`src/rtl/carfield_l2_sched_pkg.sv`:
```
// Shared types and address decode for the Carfield dual-port L2 request scheduler.
package carfield_l2_sched_pkg;

  typedef enum logic [1:0] {L2P0, L2P1, L2ERR} l2_port_e;

  localparam logic [63:0] L2Port0BaseDefault = 64'h7800_0000;
  localparam logic [63:0] L2PortSizeDefault  = 64'h0020_0000;
  localparam logic [63:0] L2Port1Base        = L2Port0BaseDefault + L2PortSizeDefault;
  localparam int unsigned L2OffsetWidth      = $clog2(L2PortSizeDefault);

  function automatic l2_port_e port_decode(input logic [63:0] addr,
                                           input logic [63:0] base,
                                           input logic [63:0] size);
    if (addr >= base && addr < base + size) return L2P0;
    if (addr >= base + size && addr < base + (size << 1)) return L2P1;
    return L2ERR;
  endfunction

endpackage

```
`src/rtl/carfield_l2_sched_port.sv`:
```
// One L2 port: round-robin arbiter over eligible requesters plus the in-order ID FIFO.
module carfield_l2_sched_port #(
  parameter int unsigned NumReq         = 4,
  parameter int unsigned MaxOutstanding = 4,
  localparam int unsigned IdW           = $clog2(NumReq)
) (
  input  logic              clk_i,
  input  logic              rst_ni,
  input  logic [NumReq-1:0] elig_i,
  input  logic              gnt_i,
  input  logic              rvalid_i,
  output logic              req_o,
  output logic [IdW-1:0]    winner_o,
  output logic              hs_o,
  output logic              pop_o,
  output logic [IdW-1:0]    head_o
);

  localparam int unsigned PtrW = (MaxOutstanding > 1) ? $clog2(MaxOutstanding) : 1;
  localparam int unsigned CntW = $clog2(MaxOutstanding + 1);

  logic [IdW-1:0]  ptr_q;
  logic [IdW-1:0]  mem_q [MaxOutstanding];
  logic [PtrW-1:0] wr_q, rd_q;
  logic [CntW-1:0] cnt_q;
  logic            found, full;
  logic [IdW-1:0]  idx;

  always_comb begin
    found    = 1'b0;
    winner_o = '0;
    idx      = '0;
    for (int unsigned i = 0; i < NumReq; i++) begin
      idx = IdW'((32'(ptr_q) + i) % NumReq);
      if (!found && elig_i[idx]) begin
        found    = 1'b1;
        winner_o = idx;
      end
    end
  end

  assign full   = (cnt_q == CntW'(MaxOutstanding));
  assign req_o  = found && !full;
  assign hs_o   = req_o && gnt_i;
  assign pop_o  = rvalid_i && (cnt_q != '0);
  assign head_o = mem_q[rd_q];

  always_ff @(posedge clk_i) begin
    if (!rst_ni) begin
      ptr_q <= '0;
      wr_q  <= '0;
      rd_q  <= '0;
      cnt_q <= '0;
    end else begin
      if (hs_o) begin
        mem_q[wr_q] <= winner_o;
        wr_q        <= wr_q + 1'b1;
        ptr_q       <= (winner_o == IdW'(NumReq - 1)) ? '0 : winner_o + 1'b1;
      end
      if (pop_o) rd_q <= rd_q + 1'b1;
      cnt_q <= cnt_q + CntW'(hs_o) - CntW'(pop_o);
    end
  end

endmodule

```
`src/rtl/carfield_l2_dual_port_sched.sv`:
```
// Decodes requester addresses onto the two interleaved L2 ports, arbitrates per port,
// answers out-of-range accesses from a single-slot error path and routes responses back.
module carfield_l2_dual_port_sched
  import carfield_l2_sched_pkg::*;
#(
  parameter int unsigned NumReq         = 4,
  parameter int unsigned AddrWidth      = 48,
  parameter int unsigned DataWidth      = 64,
  parameter logic [63:0] L2Port0Base    = 64'h7800_0000,
  parameter logic [63:0] L2PortSize     = 64'h0020_0000,
  parameter int unsigned MaxOutstanding = 4,
  localparam int unsigned OffW          = $clog2(L2PortSize),
  localparam int unsigned BeW           = DataWidth / 8
) (
  input  logic                        clk_i,
  input  logic                        rst_ni,
  input  logic [NumReq-1:0]           req_valid_i,
  output logic [NumReq-1:0]           req_ready_o,
  input  logic [NumReq*AddrWidth-1:0] req_addr_i,
  input  logic [NumReq-1:0]           req_we_i,
  input  logic [NumReq*DataWidth-1:0] req_wdata_i,
  input  logic [NumReq*BeW-1:0]       req_be_i,
  output logic [NumReq-1:0]           rsp_valid_o,
  output logic [DataWidth-1:0]        rsp_rdata_o,
  output logic                        rsp_err_o,
  output logic [1:0]                  l2_req_o,
  input  logic [1:0]                  l2_gnt_i,
  output logic [2*OffW-1:0]           l2_addr_o,
  output logic [1:0]                  l2_we_o,
  output logic [2*DataWidth-1:0]      l2_wdata_o,
  output logic [2*BeW-1:0]            l2_be_o,
  input  logic [1:0]                  l2_rvalid_i,
  input  logic [2*DataWidth-1:0]      l2_rdata_i
);

  localparam int unsigned IdW  = $clog2(NumReq);
  localparam int unsigned CntW = $clog2(2 * MaxOutstanding + 1);

  logic [AddrWidth-1:0]   addr  [NumReq];
  logic [DataWidth-1:0]   wdata [NumReq];
  logic [BeW-1:0]         be    [NumReq];
  l2_port_e               dec   [NumReq];
  logic [1:0][NumReq-1:0] elig;
  logic [NumReq-1:0]      elig_err;
  logic [CntW-1:0]        cnt_q [NumReq];
  logic [NumReq-1:0]      last_q;
  logic                   err_vld_q, err_acc;
  logic [IdW-1:0]         err_id_q, err_id;
  logic [1:0]             hs, pop;
  logic [IdW-1:0]         win  [2];
  logic [IdW-1:0]         head [2];

  // A requester with traffic in flight may only keep using the port it last used.
  always_comb begin
    err_acc = 1'b0;
    err_id  = '0;
    for (int unsigned r = 0; r < NumReq; r++) begin
      addr[r]     = req_addr_i[r*AddrWidth +: AddrWidth];
      wdata[r]    = req_wdata_i[r*DataWidth +: DataWidth];
      be[r]       = req_be_i[r*BeW +: BeW];
      dec[r]      = port_decode(64'(addr[r]), L2Port0Base, L2PortSize);
      elig[0][r]  = rst_ni && req_valid_i[r] && dec[r] == L2P0 && (cnt_q[r] == '0 || !last_q[r]);
      elig[1][r]  = rst_ni && req_valid_i[r] && dec[r] == L2P1 && (cnt_q[r] == '0 || last_q[r]);
      elig_err[r] = rst_ni && req_valid_i[r] && dec[r] == L2ERR && cnt_q[r] == '0 && !err_vld_q;
      if (!err_acc && elig_err[r]) begin
        err_acc = 1'b1;
        err_id  = IdW'(r);
      end
    end
  end

  for (genvar p = 0; p < 2; p++) begin : g_port
    carfield_l2_sched_port #(
      .NumReq        (NumReq),
      .MaxOutstanding(MaxOutstanding)
    ) u_port (
      .clk_i   (clk_i),
      .rst_ni  (rst_ni),
      .elig_i  (elig[p]),
      .gnt_i   (l2_gnt_i[p]),
      .rvalid_i(l2_rvalid_i[p] && rst_ni),
      .req_o   (l2_req_o[p]),
      .winner_o(win[p]),
      .hs_o    (hs[p]),
      .pop_o   (pop[p]),
      .head_o  (head[p])
    );
  end

  always_comb begin
    l2_addr_o   = '0;
    l2_we_o     = '0;
    l2_wdata_o  = '0;
    l2_be_o     = '0;
    req_ready_o = '0;
    rsp_valid_o = '0;
    for (int unsigned p = 0; p < 2; p++) begin
      if (l2_req_o[p]) begin
        l2_addr_o[p*OffW +: OffW] = OffW'(64'(addr[win[p]]) - L2Port0Base - 64'(p) * L2PortSize);
        l2_we_o[p]                = req_we_i[win[p]];
        l2_wdata_o[p*DataWidth +: DataWidth] = wdata[win[p]];
        l2_be_o[p*BeW +: BeW]     = be[win[p]];
      end
      if (hs[p])  req_ready_o[win[p]]  = 1'b1;
      if (pop[p]) rsp_valid_o[head[p]] = 1'b1;
    end
    if (err_acc) req_ready_o[err_id] = 1'b1;
    if (err_vld_q && rst_ni) rsp_valid_o[err_id_q] = 1'b1;
  end

  // Shared data bus: port 0 wins if both ports respond in the same cycle.
  assign rsp_rdata_o = pop[0] ? l2_rdata_i[0 +: DataWidth] :
                       pop[1] ? l2_rdata_i[DataWidth +: DataWidth] : '0;
  assign rsp_err_o   = err_vld_q && rst_ni;

  always_ff @(posedge clk_i) begin
    if (!rst_ni) begin
      for (int unsigned r = 0; r < NumReq; r++) cnt_q[r] <= '0;
      last_q    <= '0;
      err_vld_q <= 1'b0;
      err_id_q  <= '0;
    end else begin
      for (int unsigned r = 0; r < NumReq; r++)
        cnt_q[r] <= cnt_q[r] + CntW'(req_ready_o[r]) - CntW'(rsp_valid_o[r]);
      for (int unsigned p = 0; p < 2; p++)
        if (hs[p]) last_q[win[p]] <= 1'(p);
      err_vld_q <= err_acc;
      err_id_q  <= err_id;
    end
  end

endmodule

```
`config.mk`:
```
export PLATFORM = ihp-sg13g2
export DESIGN_NAME = carfield_l2_dual_port_sched
export DESIGN_NICKNAME = d
export VERILOG_FILES = /design/src/rtl/carfield_l2_sched_pkg.sv /design/src/rtl/carfield_l2_sched_port.sv /design/src/rtl/carfield_l2_dual_port_sched.sv
export SDC_FILE = /design/constraint.sdc
export NUM_CORES = 1
export LEC_CHECK = 0
export ABC_AREA = 1
export BUFFER_PORTS_ARGS = -buffer_cell sg13g2_buf_2
export CORE_AREA = 22 22 280 283
export CTS_BUF_LIST = sg13g2_buf_16
export DETAILED_ROUTE_END_ITERATION = 16
export DIE_AREA = 0 0 302 305
export SKIP_CTS_REPAIR_TIMING = 1
export SYNTH_ARGS = -nofsm -noshare
export SYNTH_HDL_FRONTEND = slang
export SYNTH_SLANG_ARGS = --single-unit
```
`constraint.sdc`:
```
create_clock -name clk_i -period 2.4 [get_ports clk_i]
set_input_delay 0.48 -clock clk_i [delete_from_list [all_inputs] [get_ports clk_i]]
set_output_delay 0.48 -clock clk_i [all_outputs]
set_load 0.02 [all_outputs]
```
==> results of run 1 <==
==> layer usage <==
metal	global-route usage [%]	wire length, um	vias to the layer above
Metal1	-	-	8410
Metal2	33.0	50500	8854
Metal3	23.2	47900	1410
Metal4	1.48	10800	111
Metal5	0.643	1950	-
==> cell usage after synthesis (all sizes together) <==
cell type / instances
nor3: 32
nand3b: 5
nand2b: 22
inv: 154
mux2: 1
o21ai: 98
or2: 2
dfrbpq: 61
xor2: 7
buf: 144
nand4: 18
xnor2: 17
and3: 6
and2: 5
dlygate4sd2: 3
nand3: 129
nor2: 79
nor2b: 16
nand2: 178
nor4: 4
a21oi: 233
a22oi: 376
tiehi: 1
==> cells by family (layout without fill, tap and decap cells) <==
family	count (synthesis)	after routing
buf+inv	301	1536
flops	61	61
xor+xnor	24	24
compound gates	707	707
simple gates	496	496
other cells	1	61
mux	1	1
==> area by class of cell <==
class                           count  area (um2)
Multi-Input combinational cell   1228       13000
Sequential cell                    61        2990
Inverter                          154         904
Clock buffer                       17         771
Clock inverter                      3        16.3
Fill cell                        3781       30900
Tie cell                           61         443
Timing Repair Buffer             1362       17200
==> power breakdown <==
part           internal [uW]  total [uW]  switching [uW]
combinational           5180       10800            5650
sequential              1670        1760            89.2
clock                   1020        1410             387
==> worst min-delay path, stage by stage (launching register included) <==
cell	delay, ps
dfrbpq_1	170
nand2_1	40
o21ai_1	40
==> flip-flops by register name, summed over array words and instances (netlist names), named ones only <==
| signal | cells |
|---|---|
| g_port.u_port.mem_q | 16 |
| cnt_q | 16 |
| g_port.u_port.ptr_q | 4 |
| last_q | 4 |
| err_vld_q | 1 |
| g_port.u_port.rd_q | 4 |
| g_port.u_port.cnt_q | 6 |
| g_port.u_port.wr_q | 4 |
| err_id_q | 2 |
==> worst max path at each step <==
stage	to	slack, ps
after floorplan	l2_addr_o[21]	-70
final	l2_addr_o[25]	-610
after CTS	l2_wdata_o[15]	-710
after detailed placement	l2_wdata_o[15]	-700
after global routing	l2_wdata_o[18]	-720
after global placement	l2_we_o[1]	-640
==> through the flow <==
step / worst slack [ps] / hold WS [ps] / instance area, um2 / cells / setup TNS [ps]
floorplan: -74.0 / 268 / 18800 / 1651 / -4430
detailed placement: -703 / 281 / 30100 / 2810 / -112630
global placement: -638 / 280 / 30100 / 2807 / -109530
CTS: -714 / 288 / 30900 / 2830 / -108550
finish: -609 / 289 / 35400 / 2886 / -104010
global route: -716 / 305 / 35400 / 2886 / -131170
==> run_results.csv, run 1 <==
group,metric,value,unit
sta,grt_setup_unrepaired,"yes",
detailed_routing,drt_wl_total,111000,um
hold_path,hp-class,"reg -> reg",
worst_setup_path,reg2regPathDepth,27,
logic_synthesis,synth.distinct_cells,35,
floorplan,ios,885,
floorplan,start_util,25.5,%
worst_setup_path,cp_cell_sequence,"buf_2 -> nor3_2 -> nand2b_1 -> nand2_2 -> nor2_2 -> buf_1 -> nand3_1 -> nand2_1 -> nand2_2 -> nand2_2 -> buf_1 -> nand2_2 -> nand3b_1 -> nand2_2 -> nor2_2 -> buf_8 -> buf_16 -> buf_16 -> buf_16 -> a22oi_1 -> a21oi_2 -> buf_8",
worst_setup_path,crit_type,"in -> out",
worst_setup_path,r2r-end,"cnt_q[2][2]$_SDFF_PN0_",
final_layout,final_cell_mix,"799 x buf_2, 376 x a22oi_1, 247 x buf_1",
clock_tree,htree_num_levels,4,
logic_synthesis,synth.avg_cell_area,10.6,um2
floorplan,fp.dieH,305,um
logic_synthesis,synth_comb_area_leader,"compound AO/OA/AOI/OAI gates",
floorplan,core_area,66300,um2
final_layout,diodes,0,
placed_design,io_buffers,884,
hold_path,hold_depth,2,
power,power.leakage,2.33,uW
clock_tree,worstSkewPairLatency,210,ps
detailed_routing,antenna_left,0,
placed_design,hpwl,94900,um
worst_setup_path,cp-end-kind,"output port",
detailed_routing,first_pass_iters,6,
detailed_routing,vias,18800,
worst_setup_path,worstSetupStartpoint,"req_addr_i[120]",
worst_setup_path,worst-path-max-fanout,8,
logic_synthesis,syn_area,16900,um2
global_route,grt_pass1_vias,17500,
placed_design,gp_congestion,0.698,
sta,final.setup_skew,5.29,ps
outcome,failed_checks,"max-fanout violations, negative setup slack",
global_route,grt_overflow,0,
clock_tree,cts_buffers,17,
sta,drv_slew,0,
worst_setup_path,arrival,2530,ps
logic_synthesis,synth_warnings,1,
logic_synthesis,synth_compound_area_share,41.9,%
detailed_routing,drc,0,
clock_tree,cts_tree,"done",
outcome,status,"finished with violations",
sta,hold_violations,0,
logic_synthesis,seq_area_frac_synth,17.7,%
detailed_routing,drt_iter0_markers,1709,
logic_synthesis,synth_top_area_share,24.1,%
global_route,grt_first_pass_wirelength,146000,um
logic_synthesis,yosys.area.top_type,"a22oi_1",
detailed_routing,routedWlPerCell,38.5,um
final_layout,drive_above_1_share,49.9,%
sta,period_share,125,%
worst_setup_path,start_kind,"input port",
final_layout,final_common_cell,"buf_2",
clock_tree,root_buffer,"buf_16",
final_layout,final_util,53.4,%
worst_setup_path,r2r_slack,-130,ps
logic_synthesis,ys_ff_latch,61,
power,power.density,396,nW/um2
logic_synthesis,synthesis.instances,1591,
floorplan,fp-row-count,68,
final_layout,areaGrowthSynthToFinish,109,%
clock_tree,path_clk_slew,20,ps
run,drv_cap,0,
global_route,grt_usage,14.3,%
final_layout,nets,3507,
floorplan,die_area,92100,um2
hold_path,min_from,"g_port[1].u_port.mem_q[0][0]$_DFFE_PP_",
worst_setup_path,r2r_start,"cnt_q[2][3]$_SDFF_PN0_",
worst_setup_path,crit_required,1920,ps
worst_setup_path,crit_slowest_cell,"nor2_2",
sta,period_needed,3010,ps
detailed_routing,vias_per_cell,6.51,
floorplan,tap_cells,0,
sta,tightestPinTransition,267,ps
power,ir_drop,14.7,mV
clock_tree,clockBufferDepth,2,
logic_synthesis,ys_top_cells_by_area,"a22oi_1 24%, dfrbpq_1 18%, a21oi_1 12%",
worst_setup_path,cp_top_family,"simple AND/OR/NAND/NOR gates",
hold_path,hold_path_end,"g_port[1].u_port.mem_q[0][0]$_DFFE_PP_",
logic_synthesis,muxShareOfSynthArea,0.107,%
clock_tree,cts.sinks,61,
worst_setup_path,path_common_cell,"nand2_2",
logic_synthesis,yosys.area_share.simple,25.5,%
global_route,antenna_found_initial,0,
power,fin_total_pwr,14000,uW
worst_setup_path,critPathBufInv,8,
worst_setup_path,slowest_delay,150,ps
sta,drv_fanout,1,
sta,maxSlewHeadroom,89.4,%
floorplan,die_x,302,um
global_route,grt_max_degree,17,
sta,finalSetupViolations,217,
sta,max_freq,0.332,GHz
sta,fin_ws,-609,ps
worst_setup_path,cp.depth,22,
logic_synthesis,synthXorXnorAreaFrac,2.06,%
Power figures use the tool's default switching activity.
==> inputs of run 2 (changes only) <==
--- a/config.mk
+++ b/config.mk
@@ -11,6 +11,8 @@
 export CTS_BUF_LIST = sg13g2_buf_16
 export DETAILED_ROUTE_END_ITERATION = 16
 export DIE_AREA = 0 0 302 305
+export MAX_ROUTING_LAYER = Metal4
+export SETUP_SLACK_MARGIN = 0.15
 export SKIP_CTS_REPAIR_TIMING = 1
 export SYNTH_ARGS = -nofsm -noshare
 export SYNTH_HDL_FRONTEND = slang
==> run 2 against run 1 <==
  * Die area did not move
  * Sequential power barely moved
  * Highest routed layer is now Metal4
  * Final cell count barely moved
  * Via count fell by 0.17%
  * The flow still finishes with violations (max-fanout violations, negative setup slack)
  * Critical path type unchanged
==> run_results.csv, run 2 (synthesized netlist as in run 1, its figures left out) <==
group,metric,value,unit
run,drv_cap,0,
outcome,failed_checks,"max-fanout violations, negative setup slack",
power,power.density,419,nW/um2
detailed_routing,antenna_left,0,
placed_design,place_ws,-630,ps
floorplan,fp-row-count,68,
clock_tree,clockBufferDepth,2,
final_layout,areaGrowthSynthToFinish,113,%
sta,period_needed,2930,ps
placed_design,gp_congestion,0.862,
final_layout,final_cell_mix,"777 x buf_2, 376 x a22oi_1, 255 x buf_8",
final_layout,diodes,0,
final_layout,final_common_cell,"buf_2",
worst_setup_path,r2r-end,"cnt_q[0][3]$_SDFF_PN0_",
floorplan,core_area,66300,um2
sta,grt_setup_unrepaired,"yes",
sta,maxSlewHeadroom,88.9,%
worst_setup_path,r2r_start,"cnt_q[2][0]$_SDFF_PN0_",
worst_setup_path,worstSetupStartpoint,"req_addr_i[128]",
global_route,grt_first_pass_wirelength,147000,um
worst_setup_path,start_kind,"input port",
placed_design,hpwl,94700,um
sta,worst_hold_slack,288,ps
floorplan,die_x,302,um
worst_setup_path,arrival,2450,ps
detailed_routing,vias_per_cell,6.49,
worst_setup_path,slowest_delay,140,ps
sta,period_share,122,%
worst_setup_path,crit_type,"in -> out",
sta,hold_violations,0,
worst_setup_path,crit_required,1920,ps
global_route,antenna_found_initial,0,
sta,fin_ws,-530,ps
worst_setup_path,reg2regPathDepth,23,
floorplan,ios,885,
sta,max_freq,0.341,GHz
sta,tightestPinTransition,279,ps
floorplan,tap_cells,0,
placed_design,io_buffers,884,
hold_path,hp-class,"reg -> reg",
worst_setup_path,crit_slowest_cell,"nand3_1",
detailed_routing,routedWlPerCell,38.3,um
detailed_routing,vias,18800,
sta,final.setup_skew,6.18,ps
clock_tree,cts.sinks,61,
worst_setup_path,worstSetupEndpoint,"l2_be_o[7]",
floorplan,start_util,25.5,%
global_route,grt_usage,19.7,%
global_route,grt_pass1_vias,17400,
outcome,status,"finished with violations",
sta,drv_slew,0,
detailed_routing,drt_wl_total,110000,um
final_layout,nets,3509,
floorplan,die_area,92100,um2
power,power.leakage,2.31,uW
power,ir_drop,16.8,mV
global_route,grt_overflow,0,
final_layout,num-fill-cells,3747,
detailed_routing,first_pass_iters,5,
final_layout,drive_above_1_share,51.3,%
clock_tree,root_buffer,"buf_16",
detailed_routing,drc,0,
clock_tree,path_clk_slew,20,ps
detailed_routing,drt_iter0_markers,1739,
clock_tree,htree_num_levels,4,
global_route,grt_max_degree,17,
sta,drv_fanout,1,
worst_setup_path,path_common_cell,"buf_8",
clock_tree,worstSkewPairLatency,210,ps
final_layout,top_regs,"cnt_q (16), g_port.u_port.mem_q (16), g_port.u_port.cnt_q (6)",
worst_setup_path,cp-end-kind,"output port",
worst_setup_path,r2r_slack,-50,ps
worst_setup_path,cp_cell_sequence,"buf_8 -> or2_1 -> nor3_2 -> nand2_1 -> nor2_2 -> nand3_1 -> nand2_1 -> nand2_2 -> nand2_2 -> inv_2 -> nor3_2 -> nand2b_1 -> nand3_1 -> buf_4 -> buf_2 -> nor2_2 -> buf_8 -> buf_16 -> buf_2 -> a22oi_1 -> a21oi_2 -> buf_8",
worst_setup_path,worst-path-max-fanout,8,
sta,finalSetupViolations,206,
clock_tree,cts_buffers,17,
clock_tree,cts_tree,"done",
floorplan,fp.dieH,305,um
-- run 2: cell types whose count changed in the layout (fill, tap and decap cells not counted), moves of 8 or more --
cell     previous run  this run
buf_8             219       255
buf_2             799       777
nand2_1           125       113
nand2_2            53        65
a21oi_1            44        34
a21oi_2           189       199
buf_4              45        37
-- run 2: per-layer routing --
metal   up-vias  GRT usage (%)  wire [um]
Metal1     8429              -          -
Metal2     8873           32.7      49400
Metal3     1451           24.1      50900
Metal4        0           1.15      10300
Metal5        -              -          0
-- run 2: area by class of cell --
type                            instances  area [um2]  area share, %
Clock buffer                           17         771           2.14
Sequential cell                        61        2990           8.29
Inverter                              154         927           2.57
Multi-Input combinational cell       1228       13200           36.6
Clock inverter                          3        16.3         0.0453
Timing Repair Buffer                 1364       17700           49.1
Tie cell                               61         443           1.23
-- run 2: how the worst min path moves through the flow --
stage / slack (ps) / start / to / cells after the start
floorplan: 270 / g_port[0].u_port.mem_q[0][0]$_DFFE_PP_ / g_port[0].u_port.mem_q[0][0]$_DFFE_PP_ / 2
global placement: 280 / g_port[1].u_port.mem_q[3][1]$_DFFE_PP_ / g_port[1].u_port.mem_q[3][1]$_DFFE_PP_ / 2
detailed placement: 280 / g_port[0].u_port.mem_q[2][1]$_DFFE_PP_ / g_port[0].u_port.mem_q[2][1]$_DFFE_PP_ / 2
CTS: 290 / g_port[1].u_port.mem_q[3][1]$_DFFE_PP_ / g_port[1].u_port.mem_q[3][1]$_DFFE_PP_ / 2
global route: 310 / g_port[0].u_port.mem_q[2][1]$_DFFE_PP_ / g_port[0].u_port.mem_q[2][1]$_DFFE_PP_ / 2
finish: 290 / g_port[0].u_port.mem_q[2][1]$_DFFE_PP_ / g_port[0].u_port.mem_q[2][1]$_DFFE_PP_ / 2
-- run 2: critical path: cells and delay by family --
family                 cells  cell delay [ps]
AOI/OAI and AO/OA          2              220
and+or+nand+nor           12             1080
buffers and inverters      8              670
-- run 2: stage by stage --
step,cells,utilization [%],power (uW),cell area [um2],setup TNS (ps)
2_1_floorplan,1651,-,6700,19300,-3190
3_3_place_gp,2792,45.7,10700,30300,-89500
4_1_cts,2815,46.9,12300,31100,-98040
5_1_grt,2888,54.4,15700,36000,-123980
3_5_place_dp,2795,45.7,10800,30300,-99610
6_report,2888,54.4,15100,36000,-92800
-- run 2: power by group --
part / internal [uW] / total, uW / switching [uW]
Clock: 1020 / 1410 / 381
Sequential: 1670 / 1770 / 95.3
Combinational: 6050 / 11900 / 5860
Total: 8750 / 15100 / 6340
==> inputs of run 3 (changes only) <==
--- a/config.mk
+++ b/config.mk
@@ -8,7 +8,7 @@
 export ABC_AREA = 1
 export BUFFER_PORTS_ARGS = -buffer_cell sg13g2_buf_2
 export CORE_AREA = 22 22 280 283
-export CTS_BUF_LIST = sg13g2_buf_16
+export CTS_BUF_LIST = sg13g2_buf_8
 export DETAILED_ROUTE_END_ITERATION = 16
 export DIE_AREA = 0 0 302 305
 export MAX_ROUTING_LAYER = Metal4
==> run 3 against run 2 <==
  * The flow still finishes with violations (max-fanout violations, negative setup slack)
  * Flip-flop and latch count is the same
  * Sequential share of layout area grew 0.051 points
  * Final area shrank 0.61%
  * First-iteration DRC count shrank 5.7%
  * Largest cell class unchanged
  * Highest routed layer unchanged
==> run_results.csv, run 3 (synthesized netlist as in run 1, its figures left out) <==
group,metric,value,unit
outcome,status,"finished with violations",
outcome,failed_checks,"max-fanout violations, negative setup slack",
final_layout,drive_above_1_share,50.2,%
worst_setup_path,critPathBufInv,7,
sta,grt_setup_unrepaired,"yes",
power,power.leakage,2.31,uW
floorplan,ios,885,
global_route,grt_pass1_vias,17500,
final_layout,diodes,0,
hold_path,min_from,"g_port[0].u_port.mem_q[2][0]$_DFFE_PP_",
sta,max_freq,0.341,GHz
worst_setup_path,crit_type,"in -> out",
final_layout,top_regs,"cnt_q (16), g_port.u_port.mem_q (16), g_port.u_port.cnt_q (6)",
power,fin_total_pwr,14700,uW
final_layout,final_common_cell,"buf_2",
detailed_routing,drc,0,
final_layout,final_util,54.0,%
placed_design,hpwl,94700,um
clock_tree,root_buffer,"buf_8",
placed_design,gp_congestion,0.862,
final_layout,nets,3515,
sta,finalSetupViolations,207,
sta,tightestPinTransition,250,ps
detailed_routing,drt_wl_total,111000,um
detailed_routing,first_pass_iters,6,
worst_setup_path,crit_slowest_cell,"nand3_1",
floorplan,die_area,92100,um2
worst_setup_path,cp_top_family,"simple AND/OR/NAND/NOR gates",
clock_tree,cts_buffers,17,
clock_tree,worstSkewPairLatency,230,ps
worst_setup_path,cp-end-kind,"output port",
clock_tree,cts_tree,"done",
placed_design,place_area,30300,um2
worst_setup_path,r2r_start,"cnt_q[3][3]$_SDFF_PN0_",
floorplan,tap_cells,0,
sta,drv_slew,0,
final_layout,stdcell_area,35800,um2
global_route,grt_most_used_layer,"Metal2",
worst_setup_path,reg2regPathDepth,28,
global_route,grt_max_degree,17,
worst_setup_path,worst-path-max-fanout,8,
global_route,grt_first_pass_wirelength,147000,um
placed_design,io_buffers,884,
run,drv_cap,0,
sta,hold_violations,0,
global_route,grt_overflow,0,
worst_setup_path,cp.depth,19,
detailed_routing,vias_per_cell,6.46,
clock_tree,clockBufferDepth,2,
detailed_routing,drt_iter0_markers,1640,
final_layout,multi_input_area,13200,um2
final_layout,final-seq-area,2990,um2
power,power.density,409,nW/um2
power,ir_drop,16.8,mV
global_route,metal4_usage,1.15,%
sta,period_share,122,%
clock_tree,path_clk_slew,30,ps
clock_tree,htree_num_levels,4,
worst_setup_path,crit_required,1920,ps
final_layout,num-fill-cells,3783,
global_route,grt_usage,19.6,%
floorplan,fp.dieH,305,um
global_route,metal3_usage,24.1,%
placed_design,place_ws,-630,ps
final_layout,final_cell_mix,"762 x buf_2, 376 x a22oi_1, 268 x buf_1",
floorplan,start_util,25.5,%
sta,fin_ws,-529,ps
floorplan,fp-row-count,68,
global_route,grtUsagemetal2,32.6,%
sta,setup_tns,-90910,ps
global_route,antenna_found_initial,0,
floorplan,die_x,302,um
sta,final.setup_skew,3.42,ps
hold_path,hp-class,"reg -> reg",
worst_setup_path,start_kind,"input port",
worst_setup_path,worstSetupStartpoint,"req_addr_i[39]",
detailed_routing,vias,18700,
detailed_routing,antenna_left,0,
worst_setup_path,slowest_delay,190,ps
sta,drv_fanout,1,
sta,maxSlewHeadroom,90.0,%
detailed_routing,routedWlPerCell,38.3,um
sta,period_needed,2930,ps
worst_setup_path,cp_cell_sequence,"buf_16 -> nor3_2 -> nor2b_2 -> nand2_2 -> nor2_2 -> buf_1 -> nand4_1 -> nand3_1 -> nand2_2 -> nand3_1 -> nand3_1 -> buf_1 -> a21oi_2 -> buf_8 -> buf_16 -> buf_1 -> a22oi_1 -> a21oi_2 -> buf_8",
final_layout,areaGrowthSynthToFinish,112,%
worst_setup_path,arrival,2450,ps
clock_tree,cts.sinks,61,
floorplan,core_area,66300,um2
hold_path,hold_depth,2,
run 3: changes by cell type in the layout (fill, tap and decap cells not counted), moves of 7 or more:
cell | previous run | this run
buf_1 | 244 | 268
buf_16 | 68 | 61
buf_2 | 777 | 762
buf_8 | 255 | 262
run 3: metal layers:
metal	vias up	wire (um)
Metal5	-	0
Metal2	8847	49000
Metal4	0	10700
Metal3	1419	51000
Metal1	8443	-
run 3: area by class of cell:
type	instances	share of cell area (%)
Timing Repair Buffer	1370	50.0
Sequential cell	61	8.35
Clock buffer	17	1.12
Tie cell	61	1.24
Clock inverter	3	0.0456
Inverter	154	2.53
Multi-Input combinational cell	1228	36.7
run 3: worst reg2reg max path, delay by kind of cell, from the launching register on:
family | cells | stage delay (ps)
AND/OR/NAND/NOR | 12 | 1070
buffers and inverters | 14 | 1060
AO/OA/AOI/OAI | 2 | 160
flip-flops | 1 | 180
run 3: power breakdown:
| group | internal, uW | switching [uW] |
|---|---|---|
| Sequential | 1670 | 92.2 |
| Combinational | 6170 | 5890 |
| Clock | 517 | 301 |
run 3: per-stage QoR:
stage | hold WS (ps) | cells
final | 288 | 2894
after global routing | 312 | 2894
after CTS | 292 | 2815
after detailed placement | 283 | 2795
after global placement | 281 | 2792
after floorplan | 268 | 1651
run 3: path summary, 6_finish.rpt:
check	slack [ps]	to
hold reg to reg	290	g_port[0].u_port.mem_q[2][0]$_DFFE_PP_
setup / recovery	-530	l2_wdata_o[95]
setup reg to reg	-190	g_port[0].u_port.ptr_q[1]$_SDFFE_PN0P_
hold / removal	290	g_port[0].u_port.mem_q[2][0]$_DFFE_PP_
